## config.mk

```make
export PLATFORM = asap7
export DESIGN_NAME = mux_nway_reg
export DESIGN_NICKNAME = d
export VERILOG_FILES = /design/src/rtl/mux_nway_reg.sv
export SDC_FILE = /design/constraint.sdc
export NUM_CORES = 1
export LEC_CHECK = 0
export BUFFER_PORTS_ARGS = -buffer_cell BUFx2_ASAP7_75t_R
export CORE_ASPECT_RATIO = 1.1
export CORE_UTILIZATION = 48
export CORNER = TC
export CTS_CLUSTER_DIAMETER = 20
export DETAILED_ROUTE_END_ITERATION = 16
export PLACE_DENSITY = 0.91
export SYNTH_ARGS = -nofsm -noshare
export SYNTH_HDL_FRONTEND = slang
export SYNTH_SLANG_ARGS = --single-unit
```

## constraint.sdc

```tcl
# times in ps, capacitances in fF
create_clock -name Clk -period 270 [get_ports Clk]
set_clock_uncertainty 10 [all_clocks]
set_input_delay 13.5 -clock Clk [delete_from_list [all_inputs] [get_ports Clk]]
set_output_delay 13.5 -clock Clk [all_outputs]
set_load 2 [all_outputs]
```

## src/rtl/mux_nway_reg.sv

```systemverilog
// Registered N-way word multiplexer with valid/ready handshakes.
// MODE 0 picks the channel named by Sel; MODE 1 arbitrates round-robin
// among valid channels. The output is a single-entry register, so the
// block adds exactly one pipeline stage and sustains one word per cycle.
module mux_nway_reg #(
    parameter int WIDTH  = 32,
    parameter int NUM_IN = 4,
    parameter int MODE   = 0,
    parameter int SEL_W  = $clog2(NUM_IN)
) (
    input  logic                    Clk,
    input  logic                    Reset,
    input  logic [NUM_IN*WIDTH-1:0] InData,
    input  logic [NUM_IN-1:0]       InValid,
    output logic [NUM_IN-1:0]       InReady,
    input  logic [SEL_W-1:0]        Sel,
    output logic [WIDTH-1:0]        OutData,
    output logic [SEL_W-1:0]        OutChan,
    output logic                    OutValid,
    input  logic                    OutReady
);

    logic [WIDTH-1:0]  out_data_q,  out_data_d;
    logic [SEL_W-1:0]  out_chan_q,  out_chan_d;
    logic              out_valid_q, out_valid_d;
    logic [SEL_W-1:0]  last_q,      last_d;

    logic [NUM_IN-1:0] grant_oh;
    logic [SEL_W-1:0]  grant_idx;
    logic              grant_vld;
    logic              can_load;

    // The register can take a new word when it is empty or drains this cycle.
    assign can_load  = ~out_valid_q | OutReady;
    assign grant_vld = |grant_oh;

    // Grant: one-hot choice of the channel that may load this cycle.
    always_comb begin
        // NOTE: every signal written here gets a default first, so no path
        // through the block leaves it unassigned and no latch is inferred.
        grant_oh  = '0;
        grant_idx = '0;
        if (MODE == 0) begin
            // An out-of-range Sel matches no channel, so nothing is granted.
            for (int i = 0; i < NUM_IN; i++) begin
                if (Sel == SEL_W'(i) && InValid[i]) begin
                    grant_oh[i] = 1'b1;
                    grant_idx   = SEL_W'(i);
                end
            end
        end else begin
            // Scan last+1 .. NUM_IN-1 first, then wrap to 0 .. last.
            for (int i = 0; i < NUM_IN; i++) begin
                if (!(|grant_oh) && InValid[i] && SEL_W'(i) > last_q) begin
                    grant_oh[i] = 1'b1;
                    grant_idx   = SEL_W'(i);
                end
            end
            for (int i = 0; i < NUM_IN; i++) begin
                if (!(|grant_oh) && InValid[i] && SEL_W'(i) <= last_q) begin
                    grant_oh[i] = 1'b1;
                    grant_idx   = SEL_W'(i);
                end
            end
        end
    end

    // Handshake back to the channels; nobody is accepted while in reset.
    always_comb begin
        InReady = '0;
        if (Reset) begin
            InReady = grant_oh & {NUM_IN{can_load}};
        end
    end

    // Next state of the output register and the round-robin pointer.
    always_comb begin
        out_data_d  = out_data_q;
        out_chan_d  = out_chan_q;
        out_valid_d = out_valid_q;
        last_d      = last_q;
        if (grant_vld && can_load) begin
            // A load in the same edge as a drain simply replaces the word.
            out_data_d = '0;
            for (int i = 0; i < NUM_IN; i++) begin
                if (grant_oh[i]) begin
                    out_data_d = InData[i*WIDTH +: WIDTH];
                end
            end
            out_chan_d  = grant_idx;
            out_valid_d = 1'b1;
            if (MODE == 1) begin
                last_d = grant_idx;
            end
        end else if (OutReady) begin
            out_valid_d = 1'b0;
        end
    end

    // State registers with synchronous active-low reset.
    always_ff @(posedge Clk) begin
        // NOTE: sequential state uses non-blocking assignments so every flop
        // samples its pre-edge inputs regardless of statement order.
        if (!Reset) begin
            out_data_q  <= '0;
            out_chan_q  <= '0;
            out_valid_q <= 1'b0;
            last_q      <= SEL_W'(NUM_IN - 1);
        end else begin
            out_data_q  <= out_data_d;
            out_chan_q  <= out_chan_d;
            out_valid_q <= out_valid_d;
            last_q      <= last_d;
        end
    end

    assign OutData  = out_data_q;
    assign OutChan  = out_chan_q;
    assign OutValid = out_valid_q;

endmodule

```

==> metrics.md, run 1 <==
| Metric | Value |
|---|---|
| Worst R2R Path Depth | `5` |
| Top-level port count | `176` |
| Number of sinks on the clock net | `35` |
| Worst slack at placement | `9.36 ps` |
| Worst-path maximum fanout | `19` |
| Tcrit/Tclk final | `0.973` |
| Nets | `664` |
| DRC marker count from the first detailed-route iteration | `327` |
| Input/output buffers | `175` |
| Worst R2R Setup Slack | `27 ps` |
| Synthesized area per cell | `0.113 sq um` |
| WP data required | `247 ps` |
| Final hold viol count | `0` |
| Num rows | `36` |
| Core occupancy in the finished layout | `0.650` |
| Cell depth of the worst hold path | `3` |
| Synthesized cell area | `42.5 sq um` |
| Clock Tree Buf Depth | `2` |
| Fraction of final layout cells with drive strength greater than 1 | `0.475` |
| Syn nets | `512` |
| Count of H-tree levels built during CTS | `2` |
| Leakage power of the design | `48.7 nW` |
| Die Footprint | `130 sq um` |
| Hold Path Origin | `Reset` |
| Max IR drop VDD | `2.67 mV` |
| Last weighted congestion value of the routability-driven placer | `0.578` |
| Vias in the first global route | `4675` |
| Count of instances resized after the clock tree is built | `0` |
| Number of hold buffers added after CTS | `0` |
| Kind of path behind the tightest hold check | `in -> reg` |
| Number of max-slew violations in the final report | `0` |
| Starting density of the core | `0.491` |
| Number of setup buffers added after CTS | `0` |
| Placed insts | `592` |
| Buffer cell driving the clock tree root | `BUFx2` |
| Transition time at the pin with the least slew margin | `121 ps` |
| Maximum operating frequency | `3810 MHz` |
| Post-layout instance count excluding filler cells | `600` |
| FF-to-FF Start | `OutValid` |
| Most used cells in the layout excluding fill and tap cells | `BUFx2, AND4x1, AND3x1` |
| Clock latency reported for the late side of the worst-skew pair | `51 ps` |
| Most frequent standard cell in the layout excluding fill and tap cells | `BUFx2` |
| GR Overflow Total | `0` |
| Reported max-cap violation count | `0` |
| Pin count of the biggest net entering global routing | `37` |
| Number of buffers created by CTS | `5` |
| Total Routing Usage GR | `0.128` |
| Critical Path Source Type | `flop` |
| Endpoint class of the critical path | `primary output` |
| Setup total negative slack | `0 ps` |
| Post-DR wirelength/cell | `2.31 um` |
| Synthesized flop and latch total | `35` |
| CTS clk-pin slew, worst paths | `30 ps` |
| Cell type contributing the most total cell area after synthesis | `DFFHQNx1` |
| Ys Warns | `1` |
| Layout Area Growth over Synthesis | `32.5%` |
| Portion of synthesized cell area occupied by the leading cell type | `0.240` |
| Area of the placeable core | `86.6 sq um` |
| Sequential share of the synthesized area | `0.240` |
| Dpl hpwl | `1.03 mm` |
| Relative max-transition margin | `0.621` |
| Count of vias placed by the detailed router | `4812` |
| Routed via count divided by cell count | `8.02` |
| Top Metal Used | `M5` |
| Number of detailed-route iterations in the first pass | `5` |
| Arrival time of the worst setup path | `239 ps` |
| Cell variety after synth | `23` |
| Endpoint of the worst-slack reg-to-reg timing path | `OutData[17]` |
| Setup repair after global routing missed its margin | `no` |
| Sum of routed wire length over all layers | `1.38 mm` |
| Outcome | `completed` |
| M2 routed wirelength after detailed routing | `396 um` |
| Leading post-synthesis cells by cell area | `DFFHQNx1, AND4x1, AND3x1, AO221x1, OA211x2` |
| Number of inserted diodes | `0` |
| Chip Width | `11.0 um` |
| Count of endpoints failing setup in the final report | `0` |
| Cells after synthesis | `375` |
| Global-route wire length before repair | `2.18 mm` |
| DRC violations left | `0` |
| Setup WS post-layout | `7.39 ps` |
| Period minus WS final | `263 ps` |
| Overall die height | `11.9 um` |
| Power per standard cell area | `8320 nW/um^2` |
| Class of the most critical setup path | `reg -> out` |
| Antenna Nets Post-Route | `0` |
| Detail Route M4 WL | `251 um` |
| Worst hold endpoint | `OutValid` |
| TritonCTS clock tree | `done` |
| Total length of routed M3 wires | `628 um` |
[stage by stage]
step,instance area (sq um),hold WS (ps),power (mW)
2_1_floorplan,42.5,51.0,0.316
3_3_place_gp,55.6,58.9,0.378
3_5_place_dp,55.6,61.2,0.381
4_1_cts,56.3,1.52,0.467
5_1_grt,56.3,3.36,0.480
6_report,56.3,3.15,0.468
[cell type report]
| class | instances | area [sq um] |
|---|---|---|
| clock buffers | 8 | 0.714 |
| fillers | 475 | 30.3 |
| inverters | 38 | 1.69 |
| multi-input cells | 247 | 26.5 |
| flip-flops and latches | 35 | 10.2 |
| well taps | 72 | 2.10 |
| repair buffers | 200 | 15.1 |
[power by group]
part | switching (mW) | internal (mW) | total, mW | leakage, nW
Sequential | 0.00437 | 0.175 | 0.179 | 7.89
Combinational | 0.0952 | 0.102 | 0.197 | 40.0
Clock | 0.0504 | 0.0415 | 0.0919 | 0.784
[critical path, stage by stage, from the launching register on]
cell and delay, ps:
DFFHQNx1 59, OR2x2 26, BUFx3 33, AND5x1 46
BUFx2 23
[logic make-up after synthesis]
group	synth area share
buf+inv	0.137
flops	0.240
simple gates	0.388
compound gates	0.235
[how the worst max path moves through the flow]
stage | slack [ps] | end | cells past startpoint | from
3_5_place_dp | 9 | OutData[17] | 7 | Sel[0]
5_1_grt | 0.4 | InReady[1] | 4 | OutValid
3_3_place_gp | 16 | OutData[24] | 7 | Sel[0]
4_1_cts | 8 | InReady[1] | 4 | OutValid
2_1_floorplan | 45 | OutData[5] | 5 | OutValid
6_report | 7 | InReady[1] | 4 | OutValid
[synth_stat cells]
cell and n:
DFFHQNx1 35, BUFx3 5, BUFx2 49, AND3x1 66
AOI22x1 1, OR4x1 32, AO31x2 1, OA211x2 33
AND2x2 5, INVx3 1, AOI21x1 1, BUFx4f 1
OAI21x1 1, AO21x1 2, INVx1 37, AO221x1 33
AOI221x1 1, AND4x1 66, NOR2x1 1, OR2x2 1
AO211x2 1, OA21x2 1, AND5x1 1
[registers in the layout (all words and copies together), names as in the netlist]
signal / count
OutValid: 1
OutChan: 2
OutData: 32
[metal layers]
| metal | vias to the layer above | GRT usage |
|---|---|---|
| M5 | 0 | 0.0579 |
| M4 | 113 | 0.0556 |
| M3 | 595 | 0.250 |
| M7 | - | 0 |
| M2 | 2325 | 0.261 |
| M6 | 0 | 0 |
| M1 | 1779 | - |
(Power assumes the default switching activity.)
==> inputs of run 2 (changes only) <==
CORE_UTILIZATION = 50   (was 48)
PLACE_DENSITY = 0.94   (was 0.91)
clock period = 340 ps   (was 270 ps; I/O delays follow)
==> run 2 against run 1 <==
Against the previous run:
- cell count shrank 2.0%
- setup slack gained 41 ps
- global-route usage is essentially flat
- clock power grew 43%
- via count shrank 1.8%
- combinational power shrank 22%
- power shrank 9.1%
- critical path type unchanged
- largest cell class unchanged
- highest routed layer unchanged
==> metrics.md, run 2 (synthesis results as in run 1) <==
| Metric | Value |
|---|---|
| Routed via count divided by cell count | `8.03` |
| Flip-flop count of the largest register, all copies and words added | `32` |
| Nets | `654` |
| Count of vias placed by the detailed router | `4723` |
| Pin count of the biggest net entering global routing | `42` |
| Max IR drop VDD | `3.02 mV` |
| Sum of routed wire length over all layers | `1.35 mm` |
| Worst stage delay on the critical path | `61 ps` |
| Count of instances resized after the clock tree is built | `0` |
| DRC marker count from the first detailed-route iteration | `183` |
| Endpoint class of the critical path | `primary output` |
| Area of the placeable core | `82.7 sq um` |
| Top-level port count | `176` |
| Number of hold buffers added after CTS | `0` |
| Area of placed instances | `54.5 sq um` |
| Chip Width | `10.8 um` |
| Num rows | `35` |
| Number of inserted diodes | `0` |
| Input/output buffers | `175` |
| Period minus WS final | `292 ps` |
| Setup total negative slack | `0 ps` |
| TritonCTS clock tree | `done` |
| Power Internal | `0.302 mW` |
| Worst-path maximum fanout | `41` |
| Cell at the slowest stage of the critical path | `DFFHQNx1` |
| Number of detailed-route iterations in the first pass | `4` |
| Relative max-transition margin | `0.603` |
| Setup repair after global routing missed its margin | `no` |
| Count of H-tree levels built during CTS | `2` |
| Post-DR wirelength/cell | `2.29 um` |
| Layout Cell Area excl Fill | `55.9 sq um` |
| Starting density of the core | `0.514` |
| Leakage power of the design | `48.6 nW` |
| Buffer cell driving the clock tree root | `BUFx2` |
| Power per standard cell area | `7610 nW/um^2` |
| Global-route wire length before repair | `2.07 mm` |
| Worst slack at placement | `28.1 ps` |
| Number of buffers created by CTS | `5` |
| Arrival time of the worst setup path | `265 ps` |
| Vias in the first global route | `4505` |
| Number of setup buffers added after CTS | `0` |
| Clock Tree Buf Depth | `2` |
| Overall die height | `11.7 um` |
| Critical Path Source Type | `flop` |
| Total Routing Usage GR | `0.127` |
| Most frequent standard cell in the layout excluding fill and tap cells | `BUFx2` |
| Setup WS post-layout | `48.1 ps` |
| WP data required | `313 ps` |
| Switching power as a share of total power | `0.290` |
| Kind of path behind the tightest hold check | `in -> reg` |
| Clock power share | `0.307` |
| CTS clk-pin slew, worst paths | `37 ps` |
| Transition time at the pin with the least slew margin | `127 ps` |
| DRC violations left | `0` |
| Clock latency reported for the late side of the worst-skew pair | `54 ps` |
| Tcrit/Tclk final | `0.858` |
| P_sw | `0.123 mW` |
| Fraction of final layout cells with drive strength greater than 1 | `0.465` |
| Reported max-cap violation count | `0` |
| Last weighted congestion value of the routability-driven placer | `0.557` |
| Maximum operating frequency | `3430 MHz` |
| Outcome | `completed` |
| Most used cells in the layout excluding fill and tap cells | `BUFx2, AND4x1, AND3x1` |
| Antenna Nets Post-Route | `0` |
| Sum of buffers and inverters on the critical path | `2` |
| Part of the total power dissipated in sequential elements | `0.335` |
| Final hold viol count | `0` |
| Number of sinks on the clock net | `35` |
| Layout Area Growth over Synthesis | `31.6%` |
| GR Overflow Total | `0` |
| Dominant delay contributor by cell family on the critical path | `simple AND/OR/NAND/NOR gates` |
| Part of the power in combinational logic | `0.358` |
| Dpl hpwl | `1.01 mm` |
| Number of max-slew violations in the final report | `0` |
| Class of the most critical setup path | `reg -> out` |
| Die Footprint | `126 sq um` |
| Worst-path cell chain | `OR2x2 -> BUFx3 -> AND5x1 -> BUFx2` |
| Count of endpoints failing setup in the final report | `0` |
==> run 2: layer usage <==
metal,up-vias,routed length [um],track usage
M5,0,87,0.0513
M6,0,0,0
M3,560,633,0.259
M2,2292,386,0.257
M7,-,0,0
M1,1759,-,-
M4,112,239,0.0536
==> run 2: cell type report <==
class                   instances  area [sq um]
multi-input cells             247          26.5
inverters                      38          1.69
clock buffers                   8          1.44
repair buffers                190          14.1
flip-flops and latches         35          10.2
well taps                      70          2.04
fillers                       433          26.7
==> run 2: path summary, 6_finish.rpt <==
path | startpoint | endpoint | slack, ps | cells past startpoint
max | OutValid | InReady[1] | 48 | 4
min | Reset | OutValid | 18 | 3
min reg2reg | OutChan[0] | OutChan[0] | 71 | 2
max reg2reg | OutValid | OutData[25] | 71 | 5
==> run 2: power by group through the flow <==
stage / Clock [mW] / Sequential [mW] / Combinational (mW)
floorplan: 0 / 0.147 / 0.104
global placement: 0 / 0.148 / 0.148
detailed placement: 0 / 0.148 / 0.151
CTS: 0.130 / 0.143 / 0.151
global route: 0.133 / 0.143 / 0.158
finish: 0.131 / 0.142 / 0.153
==> run 2: per-stage QoR <==
step / utilization / hold WS [ps] / std cells / power, mW
6_report: 0.677 / 18.5 / 588 / 0.426
2_1_floorplan: - / 54.5 / 375 / 0.251
4_1_cts: 0.677 / 13.0 / 588 / 0.424
3_5_place_dp: 0.659 / 71.8 / 580 / 0.299
5_1_grt: 0.677 / 17.7 / 588 / 0.434
3_3_place_gp: 0.659 / 69.9 / 580 / 0.296
==> run 2: worst min-delay path, delay by kind of cell <==
kind                   cells  cell delay (ps)
AOI/OAI and AO/OA          1               11
buffers and inverters      2               65
==> inputs of run 3 (changes only) <==
--- a/config.mk
+++ b/config.mk
@@ -6,5 +6,5 @@
 export NUM_CORES = 1
 export LEC_CHECK = 0
-export BUFFER_PORTS_ARGS = -buffer_cell BUFx2_ASAP7_75t_R
+export BUFFER_PORTS_ARGS = -buffer_cell BUFx3_ASAP7_75t_R
 export CORE_ASPECT_RATIO = 1.1
 export CORE_UTILIZATION = 50
==> constraint.sdc (replaced) <==
# times in ps, capacitances in fF
create_clock -name Clk -period 340 [get_ports Clk]
set_clock_uncertainty 10 [all_clocks]
set_input_delay 68 -clock Clk [delete_from_list [all_inputs] [get_ports Clk]]
set_output_delay 68 -clock Clk [all_outputs]
set_load 2 [all_outputs]
==> run 3 against run 2 <==
Against the previous run:
- die area did not move
- non-clock buffer count rose by 4
- highest routed layer unchanged
- global-route usage rose by 0.68 points
- utilization rose by 2.8 points
==> metrics.md, run 3 (synthesis results as in run 1) <==
| Metric | Value |
|---|---|
| Outcome | `completed` |
| Layout Area Growth over Synthesis | `37.1%` |
| Number of inserted diodes | `0` |
| Class of the most critical setup path | `reg -> out` |
| Vias in the first global route | `4731` |
| Setup repair after global routing missed its margin | `no` |
| Number of max-slew violations in the final report | `0` |
| Endpoint of the worst-slack reg-to-reg timing path | `OutData[19]` |
| Area of the placeable core | `82.7 sq um` |
| Worst R2R Path Depth | `5` |
| Global-route wire length before repair | `2.17 mm` |
| Part of the power in combinational logic | `0.439` |
| Buffer cell driving the clock tree root | `BUFx2` |
| Number of setup buffers added after CTS | `0` |
| Period minus WS final | `335 ps` |
| Num rows | `35` |
| DRC violations left | `0` |
| Last weighted congestion value of the routability-driven placer | `0.543` |
| Sum of routed wire length over all layers | `1.41 mm` |
| Post-layout instance count excluding filler cells | `591` |
| Number of sinks on the clock net | `35` |
| Multi-input logic area | `26.5 sq um` |
| Transition time at the pin with the least slew margin | `120 ps` |
| Routed via count divided by cell count | `8.20` |
| Die Footprint | `126 sq um` |
| Antenna Nets Post-Route | `0` |
| TritonCTS clock tree | `done` |
| Kind of path behind the tightest hold check | `in -> reg` |
| Relative max-transition margin | `0.624` |
| Nets | `658` |
| Worst slack at placement | `22.0 ps` |
| Number of buffers created by CTS | `5` |
| Critical Path Source Type | `flop` |
| Power per standard cell area | `6630 nW/um^2` |
| Total area of sequential cells | `10.2 sq um` |
| Leakage power of the design | `54.7 nW` |
| Maximum operating frequency | `2980 MHz` |
| Count of endpoints failing setup in the final report | `0` |
| Top-level port count | `176` |
| Setup total negative slack | `0 ps` |
| Worst hold endpoint | `OutValid` |
| P_sw | `0.121 mW` |
| Clock Tree Buf Depth | `2` |
| DRC marker count from the first detailed-route iteration | `249` |
| Total Routing Usage GR | `0.134` |
| Input/output buffers | `175` |
| Max IR drop VDD | `2.80 mV` |
| Post-DR wirelength/cell | `2.39 um` |
| Placed insts | `584` |
| Cell depth of the worst hold path | `3` |
| Arrival time of the worst setup path | `257 ps` |
| Number of fill cells | `459` |
| WP data required | `262 ps` |
| Pin count of the biggest net entering global routing | `42` |
| Count of vias placed by the detailed router | `4845` |
| Power Internal | `0.265 mW` |
| GR Overflow Total | `0` |
| Worst R2R Setup Slack | `71 ps` |
| Overall die height | `11.7 um` |
| Setup WS post-layout | `4.91 ps` |
| Worst-path maximum fanout | `41` |
| Part of the total power dissipated in sequential elements | `0.369` |
| Final hold viol count | `0` |
| Flip-flop count of the largest register, all copies and words added | `32` |
| Clock latency reported for the late side of the worst-skew pair | `51 ps` |
| Reported max-cap violation count | `0` |
| Starting density of the core | `0.514` |
| Number of detailed-route iterations in the first pass | `4` |
| Endpoint class of the critical path | `primary output` |
| Most used cells in the layout excluding fill and tap cells | `BUFx3, AND4x1, AND3x1` |
| Fraction of final layout cells with drive strength greater than 1 | `0.468` |
| Dpl hpwl | `1.06 mm` |
| Count of H-tree levels built during CTS | `2` |
| Hold_ws | `26.8 ps` |
| Chip Width | `10.8 um` |
| CTS clk-pin slew, worst paths | `31 ps` |
| Hold Path Origin | `Reset` |
| Switching power as a share of total power | `0.314` |
| Most frequent standard cell in the layout excluding fill and tap cells | `BUFx3` |
| Clock power share | `0.192` |
| FF-to-FF Start | `OutValid` |
| Tcrit/Tclk final | `0.986` |
## run 3: changes by cell type in the layout (fill, tap and decap cells not counted), sizes merged
cell / change
BUF: +3
## run 3: worst max path at each step
stage / start / endpoint / slack [ps] / cells past startpoint
3_3_place_gp: Sel[1] / OutData[24] / 27 / 6
5_1_grt: OutValid / InReady[1] / 1 / 4
2_1_floorplan: InValid[3] / OutData[7] / 64 / 6
4_1_cts: OutValid / InReady[1] / 2 / 4
6_report: OutValid / InReady[1] / 5 / 4
3_5_place_dp: Sel[1] / OutData[19] / 22 / 6
## run 3: layout make-up
class | instances | area share
multi-input combinational | 247 | 0.454
clock buffer | 7 | 0.0118
sequential | 35 | 0.175
inverter | 38 | 0.0290
tap | 70 | 0.0350
timing repair buffer | 194 | 0.295
## run 3: metrics by stage
step	power [mW]	cell area, sq um	util
after floorplan	0.251	42.5	-
after global placement	0.313	57.6	0.696
after detailed placement	0.315	57.6	0.696
after CTS	0.384	58.3	0.705
after global routing	0.395	58.3	0.705
final	0.386	58.3	0.705
## run 3: timing repair
item | 4_1_cts | 5_1_grt
resized for setup | 0 | 2
endpoints found under the hold margin | 0 | 0
hold buffers | 0 | 0
endpoints found under the setup margin | 0 | 1
## run 3: power groups by stage
stage               registers [mW]  logic, mW  clock network, mW
finish                       0.143      0.170             0.0742
global route                 0.143      0.175             0.0766
CTS                          0.143      0.168             0.0730
detailed placement           0.148      0.167                  0
global placement             0.148      0.165                  0
floorplan                    0.147      0.104                  0
## run 3: critical path, stage by stage, from the launching register on
cell and delay (ps):
DFFHQNx1 59, OR2x2 26, BUFx4f 40, AND5x1 49, BUFx3 21
## run 3: per-layer routing
metal | GRT usage | wire length (um) | vias to the layer above
M7 | 0 | 0 | -
M1 | - | - | 1766
M5 | 0.0603 | 103 | 0
M4 | 0.0579 | 240 | 123
M2 | 0.269 | 409 | 2375
M6 | 0 | 0 | 0
M3 | 0.268 | 660 | 581
